**src/rtl/cpu16_pkg.sv**
```systemverilog
// Shared cpu16 definitions: opcodes, controller state codes, ALU and mux select codes,
// instruction classes and the control-strobe bundle driven by multicycle_ctrl.
package cpu16_pkg;

  localparam int unsigned OPCODE_W = 4;
  localparam int unsigned STATE_W  = 4;
  localparam int unsigned SEL_W    = 2;
  localparam int unsigned ICLASS_W = 3;

  // Opcodes held in IR[15:12]
  localparam logic [OPCODE_W-1:0] OP_R0  = 4'b0000;
  localparam logic [OPCODE_W-1:0] OP_R1  = 4'b0001;
  localparam logic [OPCODE_W-1:0] OP_R2  = 4'b0010;
  localparam logic [OPCODE_W-1:0] OP_LW  = 4'b0100;
  localparam logic [OPCODE_W-1:0] OP_SW  = 4'b0101;
  localparam logic [OPCODE_W-1:0] OP_BEQ = 4'b0110;
  localparam logic [OPCODE_W-1:0] OP_I0  = 4'b1001;
  localparam logic [OPCODE_W-1:0] OP_I1  = 4'b1010;
  localparam logic [OPCODE_W-1:0] OP_I2  = 4'b1011;
  localparam logic [OPCODE_W-1:0] OP_J   = 4'b1100;

  // ALU control classes
  localparam logic [SEL_W-1:0] ALU_ADD   = 2'b00;
  localparam logic [SEL_W-1:0] ALU_SUB   = 2'b01;
  localparam logic [SEL_W-1:0] ALU_RTYPE = 2'b10;
  localparam logic [SEL_W-1:0] ALU_ITYPE = 2'b11;

  // ALU B-operand mux
  localparam logic [SEL_W-1:0] SRCB_REG    = 2'b00;
  localparam logic [SEL_W-1:0] SRCB_TWO    = 2'b01;
  localparam logic [SEL_W-1:0] SRCB_IMM    = 2'b10;
  localparam logic [SEL_W-1:0] SRCB_IMM_SH = 2'b11;

  // PC source mux
  localparam logic [SEL_W-1:0] PC_ALU    = 2'b00;
  localparam logic [SEL_W-1:0] PC_ALUOUT = 2'b01;
  localparam logic [SEL_W-1:0] PC_JUMP   = 2'b10;

  typedef enum logic [STATE_W-1:0] {
    ST_FETCH  = 4'd0,
    ST_DECODE = 4'd1,
    ST_EXEC   = 4'd2,
    ST_ALU_WB = 4'd3,
    ST_ADDR   = 4'd4,
    ST_MEM_RD = 4'd5,
    ST_MEM_WB = 4'd6,
    ST_MEM_WR = 4'd7,
    ST_BRANCH = 4'd8,
    ST_JUMP   = 4'd9
  } state_e;

  typedef enum logic [ICLASS_W-1:0] {
    CLS_R   = 3'd0,
    CLS_I   = 3'd1,
    CLS_LW  = 3'd2,
    CLS_SW  = 3'd3,
    CLS_BEQ = 3'd4,
    CLS_J   = 3'd5,
    CLS_ILL = 3'd6
  } iclass_e;

  typedef struct packed {
    logic             pc_we;
    logic             ir_we;
    logic             mem_re;
    logic             mem_we;
    logic             reg_we;
    logic             alu_src_a;
    logic             reg_dst;
    logic             mem_to_reg;
    logic             illegal_op;
    logic [SEL_W-1:0] alu_src_b;
    logic [SEL_W-1:0] alu_op;
    logic [SEL_W-1:0] pc_src;
  } ctrl_t;

  // Map an opcode to its instruction class; anything unlisted is illegal
  function automatic iclass_e classify(input logic [OPCODE_W-1:0] op);
    iclass_e cls;
    cls = CLS_ILL;
    case (op)
      OP_R0, OP_R1, OP_R2: cls = CLS_R;
      OP_I0, OP_I1, OP_I2: cls = CLS_I;
      OP_LW:               cls = CLS_LW;
      OP_SW:               cls = CLS_SW;
      OP_BEQ:              cls = CLS_BEQ;
      OP_J:                cls = CLS_J;
      default:             cls = CLS_ILL;
    endcase
    return cls;
  endfunction

endpackage

```
**src/rtl/mc_ctrl_decode.sv**
```systemverilog
// Combinational opcode classifier for the multicycle controller.
module mc_ctrl_decode
  import cpu16_pkg::*;
(
  input  logic [3:0] opcode,
  output logic [2:0] iclass_c
);

  assign iclass_c = ICLASS_W'(classify(opcode));

endmodule

```
**src/rtl/multicycle_ctrl.sv**
```systemverilog
// Moore control FSM for the 16-bit multicycle datapath. Define MC_CTRL_MEM_WAIT_EN to add
// the mem_ready handshake that stretches FETCH, MEM_RD and MEM_WR.
module multicycle_ctrl
  import cpu16_pkg::*;
(
  input  logic       clk,
  input  logic       reset,
  input  logic [3:0] opcode,
  input  logic       zero,
`ifdef MC_CTRL_MEM_WAIT_EN
  input  logic       mem_ready,
`endif
  output logic       pc_we,
  output logic       ir_we,
  output logic       mem_re,
  output logic       mem_we,
  output logic       reg_we,
  output logic       alu_src_a,
  output logic       reg_dst,
  output logic       mem_to_reg,
  output logic       illegal_op,
  output logic [1:0] alu_src_b,
  output logic [1:0] alu_op,
  output logic [1:0] pc_src,
  output logic [3:0] state
);

  state_e     state_q;
  state_e     state_d;
  logic       is_r_q;
  logic [2:0] iclass_raw;
  iclass_e    iclass;
  logic       mem_rdy;
  ctrl_t      ctrl;

`ifdef MC_CTRL_MEM_WAIT_EN
  assign mem_rdy = mem_ready;
`else
  assign mem_rdy = 1'b1;
`endif

  mc_ctrl_decode u_decode (
    .opcode   (opcode),
    .iclass_c (iclass_raw)
  );

  assign iclass = iclass_e'(iclass_raw);

  // State register; is_r is captured while the opcode is decoded
  always_ff @(posedge clk or posedge reset) begin
    if (reset) begin
      state_q <= ST_FETCH;
      is_r_q  <= 1'b0;
    end else begin
      state_q <= state_d;
      if (state_q == ST_DECODE) begin
        is_r_q <= (iclass == CLS_R);
      end
    end
  end

  // Next state and Moore strobes; zero and mem_ready qualify strobes within a state
  always_comb begin
    state_d = state_q;
    ctrl    = '0;
    case (state_q)
      ST_FETCH: begin
        ctrl.mem_re    = 1'b1;
        ctrl.ir_we     = mem_rdy;
        ctrl.pc_we     = mem_rdy;
        ctrl.alu_src_a = 1'b0;
        ctrl.alu_src_b = SRCB_TWO;
        ctrl.alu_op    = ALU_ADD;
        ctrl.pc_src    = PC_ALU;
        if (mem_rdy) begin
          state_d = ST_DECODE;
        end
      end
      ST_DECODE: begin
        ctrl.alu_src_a = 1'b0;
        ctrl.alu_src_b = SRCB_IMM_SH;
        ctrl.alu_op    = ALU_ADD;
        case (iclass)
          CLS_R, CLS_I:   state_d = ST_EXEC;
          CLS_LW, CLS_SW: state_d = ST_ADDR;
          CLS_BEQ:        state_d = ST_BRANCH;
          CLS_J:          state_d = ST_JUMP;
          default: begin
            ctrl.illegal_op = 1'b1;
            state_d         = ST_FETCH;
          end
        endcase
      end
      ST_EXEC: begin
        ctrl.alu_src_a = 1'b1;
        ctrl.alu_src_b = is_r_q ? SRCB_REG : SRCB_IMM;
        ctrl.alu_op    = is_r_q ? ALU_RTYPE : ALU_ITYPE;
        state_d        = ST_ALU_WB;
      end
      ST_ALU_WB: begin
        ctrl.reg_we     = 1'b1;
        ctrl.reg_dst    = is_r_q;
        ctrl.mem_to_reg = 1'b0;
        state_d         = ST_FETCH;
      end
      ST_ADDR: begin
        ctrl.alu_src_a = 1'b1;
        ctrl.alu_src_b = SRCB_IMM;
        ctrl.alu_op    = ALU_ADD;
        state_d        = (iclass == CLS_LW) ? ST_MEM_RD : ST_MEM_WR;
      end
      ST_MEM_RD: begin
        ctrl.mem_re = 1'b1;
        if (mem_rdy) begin
          state_d = ST_MEM_WB;
        end
      end
      ST_MEM_WB: begin
        ctrl.reg_we     = 1'b1;
        ctrl.mem_to_reg = 1'b1;
        ctrl.reg_dst    = 1'b0;
        state_d         = ST_FETCH;
      end
      ST_MEM_WR: begin
        ctrl.mem_we = 1'b1;
        if (mem_rdy) begin
          state_d = ST_FETCH;
        end
      end
      ST_BRANCH: begin
        ctrl.alu_src_a = 1'b1;
        ctrl.alu_src_b = SRCB_REG;
        ctrl.alu_op    = ALU_SUB;
        ctrl.pc_src    = PC_ALUOUT;
        ctrl.pc_we     = zero;
        state_d        = ST_FETCH;
      end
      ST_JUMP: begin
        ctrl.pc_src = PC_JUMP;
        ctrl.pc_we  = 1'b1;
        state_d     = ST_FETCH;
      end
      default: begin
        state_d = ST_FETCH;
      end
    endcase
    // Reset parks the FSM in FETCH; its strobes must not reach the datapath meanwhile
    if (reset) begin
      ctrl = '0;
    end
  end

  assign pc_we      = ctrl.pc_we;
  assign ir_we      = ctrl.ir_we;
  assign mem_re     = ctrl.mem_re;
  assign mem_we     = ctrl.mem_we;
  assign reg_we     = ctrl.reg_we;
  assign alu_src_a  = ctrl.alu_src_a;
  assign reg_dst    = ctrl.reg_dst;
  assign mem_to_reg = ctrl.mem_to_reg;
  assign illegal_op = ctrl.illegal_op;
  assign alu_src_b  = ctrl.alu_src_b;
  assign alu_op     = ctrl.alu_op;
  assign pc_src     = ctrl.pc_src;
  assign state      = STATE_W'(state_q);

endmodule

```
**config.mk**
```make
export PLATFORM = asap7
export DESIGN_NAME = multicycle_ctrl
export DESIGN_NICKNAME = d
export VERILOG_FILES = /design/src/rtl/cpu16_pkg.sv /design/src/rtl/mc_ctrl_decode.sv /design/src/rtl/multicycle_ctrl.sv
export SDC_FILE = /design/constraint.sdc
export NUM_CORES = 1
export LEC_CHECK = 0
export BUFFER_PORTS_ARGS = -buffer_cell BUFx2_ASAP7_75t_R
export CORE_UTILIZATION = 43
export CORNER = TC
export CTS_CLUSTER_DIAMETER = 8
export CTS_CLUSTER_SIZE = 10
export DETAILED_ROUTE_END_ITERATION = 12
export GPL_TIMING_DRIVEN = 0
export PLACE_DENSITY = 0.75
export SETUP_SLACK_MARGIN = 10.0
export SLEW_MARGIN = 20
export SYNTH_ARGS = -nofsm -noshare
export SYNTH_HDL_FRONTEND = slang
export SYNTH_SLANG_ARGS = --single-unit
export TNS_END_PERCENT = 30
```
**constraint.sdc**
```tcl
# times in ps, capacitances in fF
create_clock -name clk -period 220 [get_ports clk]
set_clock_uncertainty 15 [all_clocks]
set_input_delay 33 -clock clk [delete_from_list [all_inputs] [get_ports clk]]
set_output_delay 33 -clock clk [all_outputs]
set_load 1 [all_outputs]
```
* Word-level counts from Yosys, hierarchy flattened *
Memories as Yosys holds them, arrays and structs flattened.
Index checks and enable logic that the tools add are counted.

storage, ports and cells
  bits of input ports = 7
  memories kept = 1
  output and inout port bits = 19
  RAM bits = 0
  ROM bits = 48
  logic and storage cells = 43
  register bits after elaboration = 5
  latch bits = 0

memory list
  memory            words  width  rd ports  clocked after memory_dff  wr ports  RTL line         source
  (name not given)  16     3      1         0                         0         cpu16_pkg.sv:81  case (op)

operators by class
  reduce and logical (&&, ||, !) cells = 9
  $lt $le $gt $ge = 0
  add/subtract/negate cells = 0
  bitwise operators = 0
  divide/modulo/power cells = 0
  equal/unequal tests = 14
  multiplexer cells = 17
  multipliers = 0
  shift operators = 0

operators by type and width
  kind                                                                    number
  4-bit case mux with 5 select lines                                      2
  4-bit by 3-bit equality test with 1-bit output (second input constant)  4
  4-bit case mux with 4 select lines                                      1
  15-bit 2-to-1 mux                                                       1
  2-bit OR reduction                                                      5
  4-bit by 2-bit equality test with 1-bit output (second input constant)  2
  4-bit equality test (second input constant)                             2
  1-bit 2-to-1 mux                                                        8
  2-bit case mux with 2 select lines                                      2
  3-bit by 2-bit equality test with 1-bit output (second input constant)  2
  3-bit equality test (second input constant)                             2
  6-bit OR reduction                                                      1
  4-bit by 1-bit equality test with 1-bit output (second input constant)  1
  4-bit logical NOT                                                       1
  2-bit 2-to-1 mux                                                        2
  3-bit by 1-bit equality test with 1-bit output (second input constant)  1
  3-bit logical NOT                                                       1
  3-bit OR reduction                                                      1
  1-bit case mux with 2 select lines                                      1

* Longest topological paths before layout *
Gate-level depths: netlist (run 1).
An unclocked memory read counts as a cell.

  word-level depth = 6
  mapped depth = 5
  mapped depth without buffers = 4

* By module *
From an unflattened synthesis (run 1), not the netlist that was laid out.

unflattened totals
  cell total of the unflattened synthesis = 79
  area total of the unflattened synthesis = 8.938 um^2

modules (own cells, without submodules)
  module           times used  cells each  seq. area each (um^2)  area an instance (um^2)
  multicycle_ctrl  1           62          1.895                  7.217
  mc_ctrl_decode   1           17          0.000                  1.720

* Worst setup path before layout (run 1) *
No wires, ideal clock.

  kind = register to output
  start = register state_q[2], in the netlist state[2]
  end = output port alu_op[0]
  slack = -7.7 ps
  data required time = 172.0 ps
  cell stages (with the launch flop) = 5
  arrival = 179.7 ps
  path buffers = 1
  cell sequence = DFFASRHQNx1 > BUFx4f > AND3x1 > AND3x4 > AO21x2

on the way
  longest elaborated chain between the ends = 3
  elaborated cells between the ends (all ways) = 7
  those cells by class = 4 x eq/ne; 2 x mux; 1 x reduce/logical

RTL lines
  item                                         RTL line                source
  from (decl)                                  multicycle_ctrl.sv:28   state_e state_q;
  from (signal assigned)                       multicycle_ctrl.sv:55   state_q <= state_d;
  4-bit equality test (tied with other cells)  multicycle_ctrl.sv:66   case (state_q)
  4-bit case mux with 5 select lines (*)       multicycle_ctrl.sv:66
  15-bit 2-to-1 mux (*)                        multicycle_ctrl.sv:148  if (reset) begin
  to (decl)                                    multicycle_ctrl.sv:23   output logic [1:0] alu_op,

Mark *: on every way between the ends. The rest lies on a longest branch, timed or not.

* Final worst setup path (run 1) *
Ends and elaborated chain as after synthesis.

==> metrics.cfg, run 1 <==
[synthesis]
yosysWarningCount = 1
syn_area_sq_um = 8.238
avgSynthCellArea_sq_um = 0.1160
seq_area_frac_synth_pct = 23.01
yosysMostFrequentCell = AND3x1
synth_top_area_share_pct = 23.01
async_reset_ff_share_pct = 100.0
synthTopCellsByCount = 10 x AND3x1, 6 x AO21x1, 6 x INVx1, 5 x AND4x1, 5 x DFFASRHQNx1
synth_cells = 71
synth-seq-cells = 5
yosys.area.top_type = DFFASRHQNx1
synthFlopType = DFFASRHQNx1
synth.area.top_cells = DFFASRHQNx1 23%, AND3x1 11%, AO21x1 6.4%
yosysUniqueCellTypes = 27

[detailed_routing]
dr_wl_m4_um = 18
highest_layer = M5
via_per_inst = 5.874
wl_m2_um = 85
drt_iter0_markers = 29
post_drt_wl_per_cell_um = 1.517
route.detailed.drc = 0
vias = 840
wl_m3_um = 107
finalWirelength_um = 217
first_pass_iters = 2
final_antenna_net_count = 0

[die]
row_count = 15
fp.dieH_um = 6.376
ios = 26
start_util_pct = 47.09
core_sq_um = 17.50
die_x_um = 6.376
dieArea_sq_um = 40.65

[power]
p_per_area_nw_per_um2 = 26340
p_leak_nw = 12.14
power_frac_seq_pct = 15.0
p_int_w = 0.0002067
p_sw_w = 0.0001308
vdd.ir_drop.worst_uv = 10060
clkPwrFrac_pct = 8.6
power_frac_comb_pct = 76.4
power_w = 0.0003375
switching_share_pct = 38.74

[sta]
slew_headroom_pct = 81.71
setup_slack_ps = -55.54
tns_ps = -701.2
maxSlewViolCount = 0
rsz0062_at_grt = yes
finalSetupViolations = 19
tightest_slew_ps = 58.53
period_share_pct = 125.2
fmax_ghz = 3.629
period_minus_slack_ps = 275.5
finalHoldViolCount = 0

[place]
dpl.cell_count = 130
gp_congestion = 0.4979
dp_hpwl_um = 154.5
place_ws_ps = -26.06
portBuffers = 25
place_area_sq_um = 11.15

[run_status]
violations = negative setup slack
status = finished with violations

[layout]
num-nets-final = 121
diodes = 0
fill_cells = 109
drive_gt1_share_pct = 58.41
stdcell_area_sq_um = 12.82
syn_to_final_growth_pct = 55.57
final_cells = 143

[setup_path]
crit_type = flop to output pin
critPathArrivalTime_ps = 228
worstSetupEndpointType = output pin
critPathRequiredTime_ps = 172
cp-start-kind = flop
cp_max_fo = 9

[global_routing]
grt.total_usage_pct = 6.553
overflow = 0
grt_max_degree = 11
grt_pass1_vias = 765
grt_pass1_wl_um = 348

[clocking]
clock_sinks = 5
cts-root-buf = BUFx2
cts_buffers = 3
path_clk_slew_ps = 11
cts_tree = built
clockBufferDepth = 2
htreeDepth = 1
clk_latency_ps = 36

[run]
maxCapViolCount = 0

[worst_hold_path]
min-delay-path-class = primary input to flop

-- repair_timing --
action | CTS | global route
hold endpoints to repair | 5 | 0
hold buffers | 1 | 0
setup buffers | 5 | 3
pin swaps | 6 | 4
setup endpoints to repair | 19 | 21
resized for setup | 19 | 5
-- worst max-delay path, cell delays in order (launching register included) --
cell,delay (ps)
DFFASRHQNx1,62
BUFx6f,26
AND3x2,35
AND3x4,29
AO21x2,20
BUFx2,18
-- area by class of cell --
| class | instances | area, sq um | share of cell area, % |
|---|---|---|---|
| multi-input cells | 49 | 5.322 | 41.52 |
| tie cells | 5 | 0.2187 | 1.706 |
| repair buffers | 34 | 2.916 | 22.75 |
| flip-flops and latches | 5 | 1.895 | 14.79 |
| plain buffers | 5 | 0.6124 | 4.778 |
| well taps | 30 | 0.8748 | 6.826 |
| clock buffers | 4 | 0.2916 | 2.275 |
| inverters | 11 | 0.6853 | 5.347 |
-- through the flow --
step	hold slack (ps)	utilization, %
after global routing	1.716	73.25
after floorplan	4.261	-
after global placement	29.83	63.75
final	2.864	73.25
after detailed placement	29.65	63.75
after CTS	0.5489	70.92
-- path summary, 6_finish.rpt --
| path | end | start | cells past startpoint | slack [ps] |
|---|---|---|---|---|
| setup / recovery | alu_op[0] | state[2] | 5 | -56 |
| hold / removal | state[3] | opcode[2] | 2 | 3 |
| setup reg to reg | state[2] | state[0] | 6 | -39 |
| hold reg to reg | is_r_q | is_r_q | 2 | 75 |
| max in group asynchronous | state[2] | reset | 3 | 155 |
| min in group asynchronous | state[1] | reset | 3 | 14 |
-- state kept, by name, summed over array words and instances (netlist names) --
signal  cells
is_r_q      1
state       4
-- placed cells by master (no fill, tap or decap), types with 2 or more instances in the layout --
| cell type | count |
|---|---|
| BUFx2 | 20 |
| BUFx3 | 17 |
| AND3x1 | 9 |
| BUFx6f | 6 |
| INVx1 | 6 |
| AO21x1 | 6 |
| AND4x1 | 5 |
| DFFASRHQNx1 | 5 |
| TIEHIx1 | 5 |
| OA211x2 | 4 |
| NOR2x1 | 3 |
| AND5x1 | 3 |
| OR3x1 | 3 |
| INVx4 | 2 |
| XNOR2x2 | 2 |
| XOR2x2 | 2 |
| AND2x2 | 2 |
-- kinds of logic after synthesis --
logic type	after synthesis	synth area share, %
buffers and inverters	16	12.74
AND/OR/NAND/NOR	31	37.17
AO/OA/AOI/OAI	14	18.76
flip-flops	5	23.01
XOR/XNOR	4	7.788
other	1	0.5310
-- power by group through the flow --
stage | logic [W] | registers [W] | clock network [W]
floorplan | 0.000153 | 0.0000490 | 0
global placement | 0.000198 | 0.0000504 | 0
detailed placement | 0.000199 | 0.0000507 | 0
CTS | 0.000237 | 0.0000505 | 0.0000294
global route | 0.000268 | 0.0000514 | 0.0000306
finish | 0.000258 | 0.0000505 | 0.0000292
-- per-layer routing --
| layer | global-route usage [%] | vias to the layer above |
|---|---|---|
| M1 | - | 335 |
| M2 | 14.48 | 443 |
| M3 | 12.65 | 51 |
| M4 | 3.163 | 11 |
| M5 | 1.773 | 0 |
| M6 | 0 | 0 |
| M7 | 0 | - |
No activity file was read; power rests on OpenSTA's default activity.
==> run 2, diff against run 1 <==
--- a/config.mk
+++ b/config.mk
@@ -5,15 +5,17 @@
 export SDC_FILE = /design/constraint.sdc
 export NUM_CORES = 1
 export LEC_CHECK = 0
+export ABC_AREA = 1
 export BUFFER_PORTS_ARGS = -buffer_cell BUFx2_ASAP7_75t_R
-export CORE_UTILIZATION = 43
+export CORE_ASPECT_RATIO = 1.25
+export CORE_UTILIZATION = 46
 export CORNER = TC
 export CTS_CLUSTER_DIAMETER = 8
 export CTS_CLUSTER_SIZE = 10
 export DETAILED_ROUTE_END_ITERATION = 12
-export GPL_TIMING_DRIVEN = 0
-export PLACE_DENSITY = 0.75
+export PLACE_DENSITY = 0.76
 export SETUP_SLACK_MARGIN = 10.0
+export SKIP_LAST_GASP = 1
 export SLEW_MARGIN = 20
 export SYNTH_ARGS = -nofsm -noshare
 export SYNTH_HDL_FRONTEND = slang
==> run 2 against run 1 <==
The flow still finishes with violations (negative setup slack); die area grew 13%; register-to-register slack gained 23 ps; fmax shrank 1.9%; cell count grew 24%; count of clock-buffer cells in the layout is the same; non-clock buffer count grew 8; critical path type unchanged; core utilization shrank 1.9 points; highest routed layer unchanged.
==> metrics.cfg, run 2 <==
[run_status]
status = finished with violations
violations = negative setup slack

[detailed_routing]
drt_iter0_markers = 11  ; -62%
finalWirelength_um = 206  ; -5.1%
vias = 867  ; +3.2%
first_pass_iters = 2  ; unchanged
final_antenna_net_count = 0  ; unchanged
via_per_inst = 4.871  ; -17%
post_drt_wl_per_cell_um = 1.157  ; -24%
route.detailed.drc = 0  ; unchanged

[setup_path]
critPathRequiredTime_ps = 172  ; about the same
cp_max_fo = 4  ; -5
worstSetupEndpointType = output pin
critPathArrivalTime_ps = 233  ; +5 ps
cp-start-kind = flop
crit_type = flop to output pin
reg2reg_depth = 6  ; unchanged

[layout]
final_common_cell = BUFx3
syn_to_final_growth_pct = 47.56
drive_gt1_share_pct = 58.57  ; +0.16 points
num-nets-final = 148  ; +22%
final_cell_mix = 26 x BUFx3, 23 x BUFx2, 12 x NOR2x1
fill_cells = 125  ; +15%
stdcell_area_sq_um = 15.43  ; +20%
largest_register_ffs = 4  ; unchanged
diodes = 0  ; unchanged

[clocking]
cts_tree = built
clock_sinks = 5  ; unchanged
clk_latency_ps = 35  ; about the same
clockBufferDepth = 2  ; unchanged
htreeDepth = 1  ; unchanged
cts_buffers = 3  ; unchanged
cts-root-buf = BUFx2
path_clk_slew_ps = 12  ; about the same

[sta]
fmax_ghz = 3.559  ; -1.9%
setup_slack_ps = -60.98  ; -5.440 ps
tns_ps = -826.6  ; -125.3 ps
finalHoldViolCount = 0  ; unchanged
finalSetupViolations = 20  ; +1
slew_headroom_pct = 80.77  ; -0.94 points
rsz0062_at_grt = yes
tightest_slew_ps = 61.53  ; +2.995 ps
maxSlewViolCount = 0  ; unchanged
period_minus_slack_ps = 281.0  ; +5.440 ps
period_share_pct = 127.7  ; +2.5 points

[global_routing]
top_usage_layer = M3
grt_use_m4_pct = 1.183  ; -2.0 points
grt_max_degree = 7  ; -4
grtUsagem3_pct = 14.45  ; +1.8 points
grt.total_usage_pct = 6.135  ; -0.42 points
overflow = 0  ; unchanged
grt_pass1_wl_um = 349  ; +0.29%
grt_pass1_vias = 873  ; +14%
grtUsagem2_pct = 10.84  ; -3.6 points

[worst_hold_path]
min-delay-path-class = primary input to asynchronous set/reset pin

[synthesis]
synth_top_area_share_pct = 18.13  ; -4.9 points
avgSynthCellArea_sq_um = 0.1188  ; +2.4%
synthFlopType = DFFASRHQNx1
synth-seq-cells = 5  ; unchanged
yosysUniqueCellTypes = 28  ; +3.7%
yosysWarningCount = 1  ; unchanged
synth_cells = 88  ; +24%
seq_area_frac_synth_pct = 18.13  ; -4.9 points
synthTopCellsByCount = 12 x NOR2x1, 8 x NAND2x1, 6 x AOI21x1, 6 x INVx1, 6 x NOR2x2
yosysMostFrequentCell = NOR2x1
async_reset_ff_share_pct = 100.0  ; unchanged
synth.area.top_cells = DFFASRHQNx1 18%, NOR2x1 10%, NOR2x2 8.4%
syn_area_sq_um = 10.45  ; +27%
yosys.area.top_type = DFFASRHQNx1

[power]
p_leak_nw = 14.26  ; +17%
p_per_area_nw_per_um2 = 24210  ; -8.1%
vdd.ir_drop.worst_uv = 8097  ; -19%

[place]
gp_congestion = 0.4842  ; -2.8%
dp_hpwl_um = 192.8  ; +25%
portBuffers = 25  ; unchanged
place_area_sq_um = 14.96  ; +34%

[die]
die_x_um = 6.263  ; -1.8%
core_sq_um = 21.61  ; +24%
ios = 26  ; unchanged
row_count = 19  ; +4
fp.dieH_um = 7.329  ; +15%
start_util_pct = 48.38  ; +1.3 points
dieArea_sq_um = 45.90  ; +13%

[run]
maxCapViolCount = 0  ; unchanged

run 2: cell types whose count changed after synthesis, moves of 5 or more:
cell     delta
NOR2x1      +9
NOR2x2      +6
NAND2x1     +8
AND3x1      -5
AOI21x1     +6
run 2: what timing repair did:
| item | in CTS | in global routing |
|---|---|---|
| pin swaps | 7 | 1 |
| endpoints found under the setup margin | 20 | 21 |
| setup buffers | 1 | 0 |
| gates resized for setup | 5 | 1 |
| hold buffers | 0 | 0 |
run 2: final timing paths:
path | startpoint | endpoint | slack, ps
max | state[3] | alu_op[0] | -61
min | reset | state[3] | 12
max reg2reg | state[3] | is_r_q | -16
min reg2reg | is_r_q | is_r_q | 63
max in group asynchronous | reset | state[1] | 154
min in group clk | opcode[3] | state[2] | 23
run 2: final cells by class:
| type | count | area, sq um | area share, % |
|---|---|---|---|
| tie cells | 5 | 0.2187 | 1.418 |
| multi-input cells | 65 | 7.071 | 45.84 |
| inverters | 14 | 0.8894 | 5.766 |
| clock buffers | 4 | 0.2916 | 1.890 |
| repair buffers | 47 | 3.951 | 25.61 |
| well taps | 38 | 1.108 | 7.183 |
| flip-flops and latches | 5 | 1.895 | 12.29 |
run 2: where the power goes:
| group | internal, W | total [W] | switching, W | leakage [nW] |
|---|---|---|---|---|
| clock | 0.0000182 | 0.0000284 | 0.0000103 | 0.273 |
| combinational | 0.000150 | 0.000292 | 0.000142 | 13.2 |
| sequential | 0.0000395 | 0.0000529 | 0.0000133 | 0.793 |
run 2: worst max-delay path, stage by stage, from the launching register on:
cell and delay, ps:
DFFASRHQNx1 79, NAND2x2 33, INVx3 17, NAND2x2 15, OR2x2 24, AOI21x1 10
BUFx3 20
run 2: metal layers:
| layer | share of wire [%] | up-vias | wire (um) |
|---|---|---|---|
| M4 | 6.8 | 10 | 14 |
| M5 | 4.4 | 0 | 9 |
| M6 | 0 | 0 | 0 |
| M3 | 56 | 36 | 115 |
| M2 | 32 | 446 | 66 |
| M1 | - | 375 | - |
| M7 | 0 | - | 0 |
run 2: logic make-up (layout without fill, tap and decap cells):
group | count (synthesis) | count (layout) | synth area share (%)
AND/OR/NAND/NOR | 48 | 48 | 49.51
AO/OA/AOI/OAI | 17 | 17 | 18.13
buffers and inverters | 17 | 65 | 13.81
flip-flops | 5 | 5 | 18.13
other | 1 | 5 | 0.4184
run 2: per-stage QoR:
step / power [W] / cells / hold WS, ps / setup slack [ps] / util (%)
floorplan: 0.0002468 / 92 / 26.05 / -9.337 / -
global placement: 0.0003355 / 173 / 51.33 / -23.66 / 69.23
detailed placement: 0.0003386 / 173 / 51.21 / -27.61 / 69.23
CTS: 0.0003755 / 178 / 11.51 / -63.10 / 71.32
global route: 0.0003879 / 178 / 12.66 / -68.95 / 71.39
finish: 0.0003735 / 178 / 12.29 / -60.98 / 71.39
==> run 3, diff against run 2 <==
--- a/config.mk
+++ b/config.mk
@@ -7,14 +7,12 @@
 export LEC_CHECK = 0
 export ABC_AREA = 1
 export BUFFER_PORTS_ARGS = -buffer_cell BUFx2_ASAP7_75t_R
-export CORE_ASPECT_RATIO = 1.25
-export CORE_UTILIZATION = 46
+export CORE_UTILIZATION = 55
 export CORNER = TC
 export CTS_CLUSTER_DIAMETER = 8
 export CTS_CLUSTER_SIZE = 10
 export DETAILED_ROUTE_END_ITERATION = 12
-export PLACE_DENSITY = 0.76
-export SETUP_SLACK_MARGIN = 10.0
+export PLACE_DENSITY = 0.85
 export SKIP_LAST_GASP = 1
 export SLEW_MARGIN = 20
 export SYNTH_ARGS = -nofsm -noshare
==> constraint.sdc (replaced) <==
# times in ps, capacitances in fF
create_clock -name clk -period 340 [get_ports clk]
set_clock_uncertainty 15 [all_clocks]
set_input_delay 51 -clock clk [delete_from_list [all_inputs] [get_ports clk]]
set_output_delay 51 -clock clk [all_outputs]
set_load 1 [all_outputs]
==> run 3 against run 2 <==
Flip-flop and latch count did not move; highest routed layer unchanged; cell count is 16% lower; critical path depth down 1; setup slack improved by 74 ps; critical endpoint is now alu_src_b[1]; the run now ends clean; largest cell class unchanged.
==> metrics.cfg, run 3 (same netlist as run 2, synthesis figures left out) <==
[run_status]
status = complete, no violations

[die]
die_x_um = 6.359  ; +1.5%
fp.dieH_um = 6.359  ; -13%
dieArea_sq_um = 40.44  ; -12%
ios = 26  ; unchanged
core_sq_um = 17.50  ; -19%
start_util_pct = 59.75  ; +11 points
row_count = 15  ; -4

[clocking]
cts_tree = built
hold_buffers = 0  ; unchanged
clock_sinks = 5  ; unchanged
cts-resized-gates = 0  ; -5
path_clk_slew_ps = 12  ; about the same
cts-root-buf = BUFx2
htreeDepth = 1  ; unchanged
cts_buffers = 3  ; unchanged
clockBufferDepth = 2  ; unchanged
cts_setup_buffers = 0  ; -1
clk_latency_ps = 35  ; about the same

[sta]
slew_headroom_pct = 64.43  ; -16 points
finalSetupViolations = 0  ; -100%
maxSlewViolCount = 0  ; unchanged
finalHoldViolCount = 0  ; unchanged
tightest_slew_ps = 113.8  ; +52.30 ps
rsz0062_at_grt = no
period_share_pct = 96.05
period_minus_slack_ps = 326.6
fmax_ghz = 3.062
tns_ps = 0  ; +826.6 ps

[global_routing]
grt_max_degree = 11  ; +4
overflow = 0  ; unchanged
grt.total_usage_pct = 5.900  ; -0.24 points
grt_pass1_vias = 797  ; -8.7%
grt_pass1_wl_um = 319  ; -8.6%

[setup_path]
path_cells = NOR2x2 > NAND2x2 > OR2x2 > AOI21x1 > BUFx2
cp-start-kind = flop
critPathRequiredTime_ps = 274  ; +102 ps
critPathBufInv = 1  ; -1
cpMaxStageDelayCell = DFFASRHQNx1
ff2ff_setup_slack_ps = 102  ; +118 ps
worstSetupEndpointType = output pin
cp_slowest_stage_delay_ps = 105  ; +26 ps
r2r_start = state[1]
crit_type = flop to output pin
cp_max_fo = 8  ; +4
critPathArrivalTime_ps = 261  ; +28 ps
crit_family = flip-flops
reg2reg_depth = 5  ; -1
r2r-end = state[1]

[layout]
diodes = 0  ; unchanged
final_cell_mix = 29 x BUFx2, 12 x NOR2x1, 8 x NAND2x1
largest_register_ffs = 4  ; unchanged
fill_cells = 110  ; -12%
final_common_cell = BUFx2
drive_gt1_share_pct = 51.26  ; -7.3 points
syn_to_final_growth_pct = 25.80
final_cells = 149  ; -16%
num-nets-final = 127  ; -14%

[detailed_routing]
wl_m2_um = 70  ; +6.1%
route.detailed.drc = 0  ; unchanged
wl_m3_um = 100  ; -13%
first_pass_iters = 3  ; +1
finalWirelength_um = 186  ; -9.7%
final_antenna_net_count = 0  ; unchanged
post_drt_wl_per_cell_um = 1.248  ; +7.9%
dr_wl_m4_um = 4  ; -71%
via_per_inst = 5.497  ; +13%
vias = 819  ; -5.5%
drt_iter0_markers = 33  ; +22

[place]
dp_hpwl_um = 167.8  ; -13%
portBuffers = 25  ; unchanged
gp_congestion = 0.4979  ; +2.8%
dpl.cell_count = 145  ; -16%

[power]
power_frac_seq_pct = 21.9  ; +7.7 points
power_frac_comb_pct = 69.1  ; -9.1 points
p_sw_w = 0.00009964  ; -40%
switching_share_pct = 48.98  ; +4.5 points
p_leak_nw = 10.82  ; -24%
p_int_w = 0.0001038  ; -50%
vdd.ir_drop.worst_uv = 4850  ; -40%
p_per_area_nw_per_um2 = 15470  ; -36%
clkPwrFrac_pct = 9.0  ; +1.4 points

[worst_hold_path]
min-delay-path-class = primary input to asynchronous set/reset pin

[run]
maxCapViolCount = 0  ; unchanged

-- run 3: changes by cell type in the layout (fill, tap and decap cells not counted) --
cell    previous run  this run
BUFx2             23        29
BUFx3             26         1
BUFx6f             2         0
-- run 3: power by group through the flow --
stage	clock [W]	sequential [W]	combinational, W
3_5_place_dp	0	0.0000447	0.000141
4_1_cts	0.0000184	0.0000445	0.000142
5_1_grt	0.0000195	0.0000454	0.000147
3_3_place_gp	0	0.0000444	0.000140
6_report	0.0000184	0.0000445	0.000141
2_1_floorplan	0	0.0000386	0.000122
-- run 3: cell type report --
cell class                 instances  area, sq um  area share, %
multi-input combinational         65        7.071          53.77
sequential                         5        1.895          14.41
inverter                          14       0.8894          6.763
clock buffer                       4       0.2916          2.217
tie                                5       0.2187          1.663
timing repair buffer              26        1.910          14.52
tap                               30       0.8748          6.652
-- run 3: worst register-to-register path, stage delays in order (launching register included) --
cell         delay, ps
DFFASRHQNx1        105
AND2x4              40
NAND2x1             14
AOI21x1             18
NOR2x1              18
NAND2x2             12
-- run 3: metal layers --
metal	share of wire [%]	GRT usage (%)	vias up
M6	0	0	0
M5	5.4	2.950	0
M2	38	12.17	432
M7	0	0	-
M4	2.2	0.3093	18
M3	54	12.96	36
M1	-	-	333
-- run 3: worst max path at each step --
stage / from / endpoint / slack [ps] / cells after the start
finish: state[1] / alu_src_b[1] / 13 / 5
global route: state[1] / alu_src_b[1] / 6 / 5
CTS: state[1] / alu_src_b[1] / 14 / 5
detailed placement: state[1] / alu_src_b[1] / 52 / 5
global placement: state[1] / alu_src_b[1] / 58 / 5
floorplan: state[2] / alu_src_b[1] / 93 / 5
-- run 3: metrics by stage --
step	power (W)	worst slack (ps)	cell area (sq um)	util, %	hold slack, ps
2_1_floorplan	0.0001601	92.65	10.63	-	44.05
3_3_place_gp	0.0001841	58.20	12.86	73.50	62.11
6_report	0.0002034	13.41	13.15	75.17	25.90
3_5_place_dp	0.0001861	52.36	12.86	73.50	62.43
4_1_cts	0.0002045	13.87	13.15	75.17	25.34
5_1_grt	0.0002118	6.029	13.15	75.17	26.09
